### src/rtl/colpar_pkg.sv
// Shared definitions for the column-parity controller: loop sizes, FSM state
// encoding and the control-strobe bundle driven towards the datapath.
package colpar_pkg;

    localparam int unsigned COLPAR_DEPTHS           = 64;
    localparam int unsigned COLPAR_LANES            = 25;
    // One LOAD, one CALC per lane, one NEXT.
    localparam int unsigned COLPAR_CYCLES_PER_DEPTH = 27;
    localparam int unsigned COLPAR_STATE_W          = 3;

    typedef enum logic [COLPAR_STATE_W-1:0] {
        ST_IDLE = 3'd0,
        ST_INIT = 3'd1,
        ST_LOAD = 3'd2,
        ST_CALC = 3'd3,
        ST_NEXT = 3'd4,
        ST_DONE = 3'd5
    } colpar_state_t;

    // Control outputs of the sequencer, one bit per datapath control input.
    typedef struct packed {
        logic ld_fr;
        logic ld_r;
        logic en_fw;
        logic init0_c64;
        logic init0_c25;
        logic en_c64;
        logic en_c25;
        logic ready;
        logic busy;
        logic done;
    } colpar_ctrl_out_t;

    // Moore decode: the control bundle asserted while resident in a state.
    function automatic colpar_ctrl_out_t colpar_decode(input colpar_state_t st);
        colpar_ctrl_out_t o;
        o = '0;
        case (st)
            ST_IDLE: begin
                o.ready = 1'b1;
            end
            ST_INIT: begin
                o.busy      = 1'b1;
                o.init0_c64 = 1'b1;
                o.init0_c25 = 1'b1;
            end
            ST_LOAD: begin
                o.busy  = 1'b1;
                o.ld_fr = 1'b1;
            end
            ST_CALC: begin
                o.busy   = 1'b1;
                o.en_fw  = 1'b1;
                o.en_c25 = 1'b1;
            end
            ST_NEXT: begin
                o.busy   = 1'b1;
                o.ld_r   = 1'b1;
                o.en_c64 = 1'b1;
            end
            ST_DONE: begin
                o.busy = 1'b1;
                o.done = 1'b1;
            end
            default: begin
                o.ready = 1'b1;
            end
        endcase
        return o;
    endfunction

endpackage

### src/rtl/colpar_ctrl.sv
// Sequencer for the column-parity datapath: walks 64 depth slices of 25 lanes
// each, driving counter control, file-reader/writer and previous-depth strobes.
// Optional feature macro: COLPAR_CTRL_STALL_EN adds a stall input that freezes
// the walk in LOAD/CALC/NEXT and blanks all strobes while asserted.
module colpar_ctrl
    import colpar_pkg::*;
(
    input  logic clk,
    input  logic rst,
    input  logic start,
    input  logic co_c64,
    input  logic co_c25,
`ifdef COLPAR_CTRL_STALL_EN
    input  logic stall,
`endif
    output logic ld_fr,
    output logic ld_r,
    output logic en_fw,
    output logic init0_c64,
    output logic init0_c25,
    output logic en_c64,
    output logic en_c25,
    output logic ready,
    output logic busy,
    output logic done
);

    colpar_state_t    state_q;
    colpar_state_t    state_d;
    colpar_ctrl_out_t out_q;
    colpar_ctrl_out_t out_d;
    logic             walk_c;
    logic             hold_c;

    // States in which the datapath is actively being stepped.
    assign walk_c = (state_q == ST_LOAD) || (state_q == ST_CALC) || (state_q == ST_NEXT);

`ifdef COLPAR_CTRL_STALL_EN
    assign hold_c = stall & walk_c;
`else
    assign hold_c = 1'b0;
`endif

    // Next-state decode; counter carry-outs only matter in CALC/NEXT.
    always_comb begin
        state_d = state_q;
        case (state_q)
            ST_IDLE: begin
                if (start) begin
                    state_d = ST_INIT;
                end
            end
            ST_INIT: begin
                state_d = ST_LOAD;
            end
            ST_LOAD: begin
                if (!hold_c) begin
                    state_d = ST_CALC;
                end
            end
            ST_CALC: begin
                if (!hold_c && co_c25) begin
                    state_d = ST_NEXT;
                end
            end
            ST_NEXT: begin
                if (!hold_c) begin
                    state_d = co_c64 ? ST_DONE : ST_LOAD;
                end
            end
            ST_DONE: begin
                state_d = ST_IDLE;
            end
            default: begin
                state_d = ST_IDLE;
            end
        endcase
    end

    // Output bundle for the upcoming state, so the registered copy lines up with state_q.
    always_comb begin
        out_d = colpar_decode(state_d);
    end

    // State and output registers with synchronous reset back to IDLE.
    always_ff @(posedge clk) begin
        if (rst) begin
            state_q <= ST_IDLE;
            out_q   <= colpar_decode(ST_IDLE);
        end else begin
            state_q <= state_d;
            out_q   <= out_d;
        end
    end

    // Strobes are blanked during a stall; status flags pass straight through.
    assign ld_fr     = out_q.ld_fr     & ~hold_c;
    assign ld_r      = out_q.ld_r      & ~hold_c;
    assign en_fw     = out_q.en_fw     & ~hold_c;
    assign init0_c64 = out_q.init0_c64 & ~hold_c;
    assign init0_c25 = out_q.init0_c25 & ~hold_c;
    assign en_c64    = out_q.en_c64    & ~hold_c;
    assign en_c25    = out_q.en_c25    & ~hold_c;
    assign ready     = out_q.ready;
    assign busy      = out_q.busy;
    assign done      = out_q.done;

endmodule

### config.mk
export PLATFORM = ihp-sg13g2
export DESIGN_NAME = colpar_ctrl
export DESIGN_NICKNAME = d
export VERILOG_FILES = /design/src/rtl/colpar_pkg.sv /design/src/rtl/colpar_ctrl.sv
export SDC_FILE = /design/constraint.sdc
export NUM_CORES = 1
export LEC_CHECK = 0
export CORE_AREA = 20 20 83 86
export DETAILED_ROUTE_END_ITERATION = 6
export DIE_AREA = 0 0 103 106
export DONT_BUFFER_PORTS = 1
export GPL_TIMING_DRIVEN = 0
export HOLD_SLACK_MARGIN = 0.02
export PLACE_DENSITY_LB_ADDON = 0.2
export SLEW_MARGIN = 20
export SYNTH_ARGS = -nofsm -noshare
export SYNTH_HDL_FRONTEND = slang
export SYNTH_SLANG_ARGS = --single-unit
### constraint.sdc
create_clock -name clk -period 0.9 [get_ports clk]
set_input_delay 0.225 -clock clk [delete_from_list [all_inputs] [get_ports clk]]
set_output_delay 0.225 -clock clk [all_outputs]
set_load 0.02 [all_outputs]
* Word-level counts from Yosys, hierarchy flattened
Index checks and enable logic that the tools add are counted.
** Word-level totals
- Logic and storage cells :: 31
- Bits of input ports :: 5
- Bits in registers :: 11
- Output and inout port bits :: 10
** Cells by class
- Reduce and logical (&&, ||, !) cells :: 2
- Equal/unequal tests :: 9
- Multiplexer cells :: 11
** Operator list (number)
- 3-bit case mux with 5 select lines :: 1
- 3-bit by 2-bit == test with 1-bit output, second input constant :: 4
- 3-bit == test, second input constant :: 3
- 3-bit two-way mux :: 3
- 3-bit by 1-bit == test with 1-bit output, second input constant :: 2
- 1-bit two-way mux :: 6
- 5-bit OR reduction :: 1
- 3-bit zero test :: 1
- 2-bit two-way mux :: 1

* Longest topological paths before layout
Gate-level depths: netlist (run 1).
- Depth in word-level cells :: 5
- Gate-level depth with buffers :: 4
- Depth with buffers taken out :: 4

* Worst setup path after synthesis (run 1)
OpenSTA, ideal clock, no wires.
- Path type :: input to register
- Start point :: in co_c64
- End point :: reg out_q (netlist bit busy)
- Required time :: 0.781 ns
- Library setup time :: 0.119 ns
- Data arrival time :: 0.653 ns
- Path slack :: 0.128 ns
- Stages on the path :: 4
- Cell sequence :: and2_1 -> a221oi_1 -> nor2_1 -> or2_1
** Between the ends
- Word-level cells in the longest chain between the ends :: 5
- Elaborated cells between the ends (all ways) :: 9
- Classes of those cells :: 5 x eq/ne; 3 x mux; 1 x reduce/logical
** RTL lines
- start: declaration :: RTL line colpar_ctrl.sv:11 : input logic co_c64,
- 3-bit two-way mux (*) :: RTL line colpar_ctrl.sv:68 : state_d = co_c64 ? ST_DONE : ST_LOAD;
- 3-bit case mux with 5 select lines (*) :: RTL line colpar_ctrl.sv:47 : case (state_q)
- 3-bit == test (tied with other cells) :: RTL line colpar_pkg.sv:38 : case (st)
- 5-bit OR reduction (no source line) (*)
- 1-bit two-way mux (*) :: RTL line colpar_pkg.sv:38
- end signal: assignment :: RTL line colpar_ctrl.sv:89 : out_q <= colpar_decode(ST_IDLE);
- end signal: assignment :: RTL line colpar_ctrl.sv:92 : out_q <= out_d;
- end: declaration :: RTL line colpar_ctrl.sv:30 : colpar_ctrl_out_t out_q;
Every way passes the cells marked *; elsewhere a longest branch is shown, timed or not.
A chain may end at the register's enable or synchronous reset.

* Worst setup path after layout (run 1)
- Start point :: reg state_q[2]
- End point :: reg out_q (netlist bit busy)
** Between the ends
- Word-level cells in the longest chain between the ends :: 5
- Elaborated cells between the ends (all ways) :: 15
- Classes of those cells :: 9 x eq/ne; 4 x mux; 2 x reduce/logical
** RTL lines
- start: declaration :: RTL line colpar_ctrl.sv:28 : colpar_state_t state_q;
- start signal: assignment :: RTL line colpar_ctrl.sv:91 : state_q <= state_d;
- 3-bit == test (tied with other cells) :: RTL line colpar_ctrl.sv:47
- 3-bit case mux with 5 select lines (*) :: RTL line colpar_ctrl.sv:47
- 3-bit == test (tied with other cells) :: RTL line colpar_pkg.sv:38
- 5-bit OR reduction (no source line) (*)
- 1-bit two-way mux (*) :: RTL line colpar_pkg.sv:38
Marks and branches as above.

==> results_dict.tcl, run 1 <==
set metrics [dict create \
    core_sq_mm 0.00377 \
    criticalPathCategory "reg -> reg" \
    h-tree-depth 1 \
    vias 248 \
    cts-root-buf "buf_2" \
    drt_first_pass_iters 2 \
    finalWorstSetupSlack_ps 74.3 \
    syn-cell-area_sq_um 755 \
    syn2layout_area_growth_pct 13.0 \
    ys_seq_elements 10 \
    max_freq_mhz 1210 \
    final-hold-violation-count 0 \
    cts_buffer_depth 2 \
    rsz0062_at_grt "false" \
    place_worst_setup_slack_ps 40.5 \
    critPathLaunch "state_q[2]$_SDFF_PP0_" \
    drv_fanout 0 \
    grt_max_degree 7 \
    grtUsageTotal 0.0171 \
    metal3_usage 0.0260 \
    die_w_um 103 \
    drive_gt1_frac 0.157 \
    finClkSkew_ps 0.970 \
    mostFrequentLayoutCell "tiehi" \
    cts_made_buffers 3 \
    rows 16 \
    start_kind "flip-flop" \
    grt_pass1_vias 278 \
    path_max_fanout 6 \
    status "completed" \
    grt_pass1_wl_um 1820 \
    cp.required_ps 950 \
    use_metal2 0.0451 \
    drv_slew 0 \
    r2r_setup_slack_ps 70 \
    grt_busiest_layer "Metal2" \
    io_buffers 0 \
    min-delay-start "rst" \
    ant_nets 0 \
    drtIter0Drc 16 \
    ys_types 16 \
    gp_congestion 0.461 \
    io_pins 15 \
    postLayoutCellArea_sq_um 853 \
    layout_common_cells "tiehi, dfrbpq_1, nor2_1" \
    grt.overflow.total 0 \
    antenna_found_initial 0 \
    dieArea_sq_mm 0.0109 \
    dpl_cell_area_sq_um 820 \
    drc 0 \
    wl_per_cell_um 22.5 \
    layout_worst_path_cycle_share 0.917 \
    num_antenna_cells 0 \
    power_density_mw_per_mm2 1030 \
    drt-total-wl_um 1150 \
    path_clk_slew_ps 50 \
    tns_ps 0 \
    avgViaCountPerCell 4.86 \
    cts_tree "built" \
    crit_path_end_kind "flip-flop" \
    cts_sinks 10 \
    tap_cells 0 \
    die_h_um 106 \
    tightest_slew_ps 218 \
    final_nets 58 \
    finalSetupViolCount 0 \
    use_metal4 0 \
    slew_headroom 0.913 \
    maxCapViolations 0 \
    synth.yosys.seq_area_share 0.649 \
    synthCells 39 \
    timing.rr.start "state_q[2]$_SDFF_PP0_" \
    cts_setup_buffers 0 \
    p_leak_uw 0.183 \
    holdCritPathClass "in -> reg" \
    min_period_ps 826 \
    yosys_warnings 1 \
    clock_latency_ps 160 \
    ir_worst_vdd_v 0.00254 \
    avgSynthCellArea_sq_um 19.4 \
    crit_arrival_ps 870 \
    initial_core_util 0.200 \
]
==> metrics by stage <==
step	hold WS, ps	total power [uW]	utilization	cells
2_1_floorplan	284	722	-	48
3_3_place_gp	292	736	0.217	48
3_5_place_dp	296	734	0.217	48
5_1_grt	104	913	0.226	51
6_report	122	877	0.226	51
4_1_cts	118	887	0.225	51
==> where the power goes <==
| group | internal [uW] | switching, uW | total (uW) |
|---|---|---|---|
| clock network | 66.1 | 84.5 | 151 |
| logic | 25.9 | 31.0 | 56.9 |
| registers | 642 | 27.1 | 670 |
==> cell usage after synthesis <==
| library cell | count | share of area |
|---|---|---|
| buf_1 | 3 | 0.029 |
| inv_1 | 1 | 0.0072 |
| nor2b_1 | 3 | 0.036 |
| tiehi | 1 | 0.0096 |
| nor2_1 | 5 | 0.048 |
| dfrbpq_1 | 10 | 0.65 |
| nand2b_1 | 1 | 0.012 |
| and3_1 | 1 | 0.017 |
| nand3b_1 | 1 | 0.017 |
| or2_1 | 2 | 0.024 |
| nand2_1 | 1 | 0.0096 |
| nor3_1 | 3 | 0.036 |
| a221oi_1 | 1 | 0.019 |
| or3_2 | 1 | 0.019 |
| and2_1 | 4 | 0.048 |
| a21oi_2 | 1 | 0.019 |
==> critical path, cell delays in order, from the launching register on <==
cell	delay, ps
dfrbpq_2	210
and2_1	90
a221oi_1	220
nor2_1	90
or2_1	110
==> cells by family (layout without fill, tap and decap cells) <==
group                  Yosys count  in the layout  share of synthesized area
and+or+nand+nor                 22             22                      0.267
DFF                             10             10                      0.649
buffers and inverters            4              7                     0.0361
AOI/OAI and AO/OA                2              2                     0.0385
other                            1             10                    0.00962
==> layout make-up <==
cell class                 count  area, sq um
fill                         272         2920
tie                           10         72.6
sequential                    10          495
buffer                         3         21.8
multi-input combinational     24          230
inverter                       1         5.44
clock buffer                   3         27.2
==> worst paths after layout <==
| check | to | cells past startpoint |
|---|---|---|
| setup / recovery | busy$_SDFF_PP0_ | 4 |
| hold / removal | out_q[3]$_SDFF_PP0_ | 1 |
| setup reg to reg | busy$_SDFF_PP0_ | 4 |
| hold reg to reg | out_q[3]$_SDFF_PP0_ | 2 |
==> state kept, by name, indices dropped and copies added, names as in the netlist <==
name / count
out_q: 4
state_q: 3
busy: 1
done: 1
ready: 1
==> metal layers <==
metal   vias up  wire length [um]
Metal1      146                 -
Metal2      100               670
Metal3        2               470
Metal4        0                 7
Metal5        -                 0
==> timing repair <==
item / CTS / global route
resized for setup: 0 / 3
hold endpoints to repair: 0 / 0
hold buffers: 0 / 0
setup endpoints to repair: 0 / 1
(Power assumes the default switching activity.)
==> inputs of run 2 (changes only) <==
- BUFFER_PORTS_ARGS: default -> -buffer_cell sg13g2_buf_1
- CAP_MARGIN: default -> 15
- DONT_BUFFER_PORTS: 1 -> default
- TNS_END_PERCENT: default -> 30
==> run 2 against run 1 <==
  * Die area stayed put
  * Worst setup slack worse by 25 ps
  * Wire length is 5.9% higher
  * Non-clock buffer count is 15 higher
  * Sequential share of layout area is 6.9 points lower
  * Final cell count is 29% higher
  * First-iteration DRC count is 13% lower
  * Sequential cell count stayed put
  * Global-route usage is 0.077 points higher
  * Critical path type unchanged
  * Critical endpoint unchanged
==> results_dict.tcl, run 2 (synthesis gave the netlist of run 1 again) <==
set metrics [dict create \
    cts_tree "built" \
    cts_sinks 10 \
    io_pins 15 \
    holdCritPathClass "in -> reg" \
    use_metal2 0.0469 \
    tap_cells 0 \
    drive_gt1_frac 0.0758 \
    path_common_cell "nor2_1" \
    syn2layout_area_growth_pct 26.7 \
    io_buffers 14 \
    r2r_cells 4 \
    cts-root-buf "buf_2" \
    dpl_cell_area_sq_um 922 \
    top_regs "out_q x4, state_q x3" \
    core_sq_mm 0.00377 \
    crit_path_end_kind "flip-flop" \
    rsz0062_at_grt "false" \
    metal3_usage 0.0273 \
    critPathLaunch "state_q[1]$_SDFF_PP0_" \
    grtUsageTotal 0.0178 \
    grt_pass1_vias 323 \
    power_density_mw_per_mm2 942 \
    start_kind "flip-flop" \
    die_w_um 103 \
    drtIter0Drc 14 \
    finClkSkew_ps 1.60 \
    grt_max_degree 7 \
    ant_nets 0 \
    wl_per_cell_um 18.4 \
    gp_congestion 0.472 \
    crit_path_cell_trace "nor2_1, a221oi_1, nor2_1, or2_1" \
    max_freq_mhz 1180 \
    use_metal4 0 \
    vias 288 \
    critPathMaxStageDelay_ps 240 \
    crit_arrival_ps 900 \
    path_clk_slew_ps 60 \
    h-tree-depth 1 \
    path_max_fanout 5 \
    drc 0 \
    clock_latency_ps 160 \
    layout_common_cells "buf_1, dfrbpq_1, tiehi" \
    status "completed" \
    initial_core_util 0.200 \
    tightest_slew_ps 212 \
    drv_slew 0 \
    drt_first_pass_iters 4 \
    cts_buffer_depth 2 \
    final-hold-violation-count 0 \
    finalSetupViolCount 0 \
    cts_made_buffers 3 \
    ir_worst_vdd_v 0.00227 \
    grt_pass1_wl_um 2020 \
    r2r_setup_slack_ps 50 \
    drv_fanout 0 \
    maxCapViolations 0 \
    cpMaxStageDelayCell "a221oi_1" \
    drt-total-wl_um 1220 \
    avgViaCountPerCell 4.36 \
    dieArea_sq_mm 0.0109 \
    layout_worst_path_cycle_share 0.946 \
    hold_depth 2 \
    timing.rr.start "state_q[1]$_SDFF_PP0_" \
    die_h_um 106 \
    grt.overflow.total 0 \
    slew_headroom 0.915 \
    criticalPathCategory "reg -> reg" \
    largest_register_ffs 4 \
    final_nets 73 \
    postLayoutCellArea_sq_um 956 \
    min_period_ps 851 \
    num_antenna_cells 0 \
    mostFrequentLayoutCell "buf_1" \
    tns_ps 0 \
    min-delay-start "rst" \
    antenna_found_initial 0 \
    dp_hpwl_um 1000 \
    top_register "out_q" \
    p_leak_uw 0.176 \
    cp.required_ps 950 \
    grt_busiest_layer "Metal2" \
    rows 16 \
]
## run 2: cell count changes in the layout (fill, tap and decap cells not counted)
cell | previous run | this run
buf_1 | 3 | 18
dfrbpq_2 | 3 | 0
dfrbpq_1 | 7 | 10
## run 2: stage by stage
stage	std cells	total power [uW]	util	hold slack, ps	setup slack (ps)
6_report	66	901	0.253	290	49.0
4_1_cts	65	911	0.251	287	23.8
3_3_place_gp	62	754	0.244	326	-37.9
2_1_floorplan	48	722	-	284	128
5_1_grt	66	936	0.253	305	5.89
3_5_place_dp	62	754	0.244	312	-23.6
## run 2: final cells by class
type	instances	area (sq um)
buffer	3	21.8
clock buffer	3	27.2
fill	275	2820
inverter	1	5.44
multi-input combinational	24	230
sequential	10	490
tie	10	72.6
timing repair buffer	15	109
## run 2: what timing repair did
item | in CTS | in global routing
hold buffers | 0 | 0
endpoints found under the setup margin | 0 | 1
resized for setup | 0 | 0
setup buffers | 0 | 1
## run 2: path summary, 6_finish.rpt
kind                                             to
worst max-delay path                busy$_SDFF_PP0_
worst min-delay path            out_q[3]$_SDFF_PP0_
worst max register to register      busy$_SDFF_PP0_
worst min register to register  out_q[3]$_SDFF_PP0_
## run 2: power by group
group	internal, uW	switching [uW]
registers	638	9.64
clock network	66.4	90.0
logic	39.4	57.1
## run 2: critical path: cells and delay by family (launching register included)
family / cells / cell delay, ps
DFF: 1 / 230
and+or+nand+nor: 3 / 280
AOI/OAI and AO/OA: 1 / 240
## run 2: routing by layer
layer,wire length [um],vias to the layer above
Metal4,0,0
Metal2,728,111
Metal1,-,177
Metal5,0,-
Metal3,487,0
==> inputs of run 3 (changes only) <==
- PLACE_DENSITY: default -> 0.44
- PLACE_DENSITY_LB_ADDON: 0.2 -> default
==> run 3 against run 2 <==
  * Wire length down 1.1%
  * Power down 0.73%
  * Via count up 2.8%
  * Sequential cell count unchanged
  * Final cell count unchanged
  * Critical path depth unchanged
  * Hold slack better by 3.6 ps
  * Sequential power about the same
  * Maximum frequency up 1.9%
  * First-iteration DRC count up 71%
  * Worst setup slack better by 16 ps
  * Clock power down 6%
  * Critical path type unchanged
  * Highest routed layer is now Metal4
==> results_dict.tcl, run 3 (synthesis gave the netlist of run 1 again) <==
set metrics [dict create \
    drc 0 \
    antenna_found_initial 0 \
    p_int_uw 746 \
    power_density_mw_per_mm2 934 \
    final_nets 73 \
    path_max_fanout 6 \
    status "completed" \
    power.switching_uw 148 \
    start_kind "flip-flop" \
    cpMaxStageDelayCell "dfrbpq_1" \
    layout_worst_path_cycle_share 0.928 \
    cp.required_ps 950 \
    grt_pass1_wl_um 2040 \
    timing.rr.start "state_q[2]$_SDFF_PP0_" \
    crit_path_cell_trace "and2_1, a221oi_1, nor2_1, or2_1" \
    clock_latency_ps 150 \
    drv_fanout 0 \
    h-tree-depth 1 \
    die_w_um 103 \
    grt_max_degree 7 \
    dieArea_sq_mm 0.0109 \
    die_h_um 106 \
    worstHoldEndpoint "state_q[0]$_SDFF_PP0_" \
    grt.overflow.total 0 \
    vias 296 \
    hold_depth 2 \
    p_leak_uw 0.175 \
    drt-total-wl_um 1200 \
    postLayoutCoreUtil 0.254 \
    tap_cells 0 \
    critPathMaxStageDelay_ps 220 \
    max_freq_mhz 1200 \
    r2r_setup_slack_ps 60 \
    cts_buffer_depth 2 \
    drive_gt1_frac 0.0909 \
    grt_pass1_vias 357 \
    io_buffers 14 \
    core_sq_mm 0.00377 \
    totalPowerFinal_uw 894 \
    drtIter0Drc 24 \
    syn2layout_area_growth_pct 26.9 \
    drt_first_pass_iters 3 \
    min_period_ps 835 \
    drv_slew 0 \
    multi_input_area_sq_um 230 \
    min-delay-start "rst" \
    criticalPathCategory "reg -> reg" \
    cts_made_buffers 3 \
    cts_sinks 10 \
    layout_common_cells "buf_1, tiehi, dfrbpq_1" \
    tightest_slew_ps 214 \
    mostFrequentLayoutCell "buf_1" \
    largest_register_ffs 4 \
    r2r_cells 4 \
    io_pins 15 \
    top_register "out_q" \
    r2r_end "busy$_SDFF_PP0_" \
    ir_worst_vdd_v 0.00229 \
    crit_arrival_ps 880 \
    finClkSkew_ps 0.518 \
    cts_tree "built" \
    top_regs "out_q x4, state_q x3" \
    holdCritPathClass "in -> reg" \
    path_clk_slew_ps 50 \
    p_seq_frac 0.727 \
    hold_ws_ps 293 \
    finalSetupViolCount 0 \
    avgViaCountPerCell 4.48 \
    maxCapViolations 0 \
    ant_nets 0 \
    tns_ps 0 \
    grtUsageTotal 0.0180 \
    wl_per_cell_um 18.2 \
    gp_congestion 0.471 \
    num_antenna_cells 0 \
    dp_hpwl_um 1010 \
    cts-root-buf "buf_2" \
    initial_core_util 0.200 \
    crit_path_end_kind "flip-flop" \
    final-hold-violation-count 0 \
    seq_area_sq_um 492 \
    fillCellCount 276 \
    p_sw_frac 0.166 \
    clockPowerShare 0.165 \
    combPwrFrac 0.108 \
    slew_headroom 0.915 \
    rows 16 \
]
==> run 3: power groups by stage <==
stage	Combinational (uW)	Sequential [uW]	Clock [uW]
2_1_floorplan	50.2	672	0
3_3_place_gp	95.6	658	0
3_5_place_dp	96.0	658	0
4_1_cts	96.5	648	160
5_1_grt	111	651	176
6_report	96.3	650	148
==> run 3: worst max path at each step <==
stage	cells past startpoint	to	from
floorplan	4	busy$_SDFF_PP0_	co_c64
finish	4	busy$_SDFF_PP0_	state_q[2]$_SDFF_PP0_
CTS	4	busy$_SDFF_PP0_	state_q[2]$_SDFF_PP0_
global placement	5	busy$_SDFF_PP0_	co_c64
global route	4	busy$_SDFF_PP0_	state_q[2]$_SDFF_PP0_
detailed placement	5	busy$_SDFF_PP0_	co_c64
==> run 3: worst max-delay path, delay by kind of cell, from the launching register on <==
kind / cells / cell delay [ps]
flops: 1 / 220
compound gates: 1 / 210
simple gates: 3 / 300
==> run 3: final cells by class <==
class | count | area share
buffer | 3 | 0.0227
clock buffer | 3 | 0.0284
inverter | 1 | 0.00568
multi-input combinational | 24 | 0.241
sequential | 10 | 0.513
tie | 10 | 0.0758
timing repair buffer | 15 | 0.114
==> run 3: routing by layer <==
metal   vias to the layer above  global-route usage  wire length [um]
Metal2                      115              0.0464               683
Metal3                        4              0.0283               508
Metal4                        0                   0                10
Metal1                      177                   -                 -
Metal5                        -                   0                 0
==> run 3: timing repair <==
action | 4_1_cts | 5_1_grt
setup endpoints to repair | 0 | 2
setup buffers | 0 | 1
hold endpoints to repair | 0 | 0
hold buffers | 0 | 0
gates resized for setup | 0 | 1
==> run 3: per-stage QoR <==
step           setup slack, ps  cells  instance area [sq um]
2_1_floorplan              128     48                    820
3_3_place_gp             -37.7     62                    922
3_5_place_dp             -27.7     62                    922
4_1_cts                   26.1     65                    949
5_1_grt                  -8.52     66                    958
6_report                  64.9     66                    958
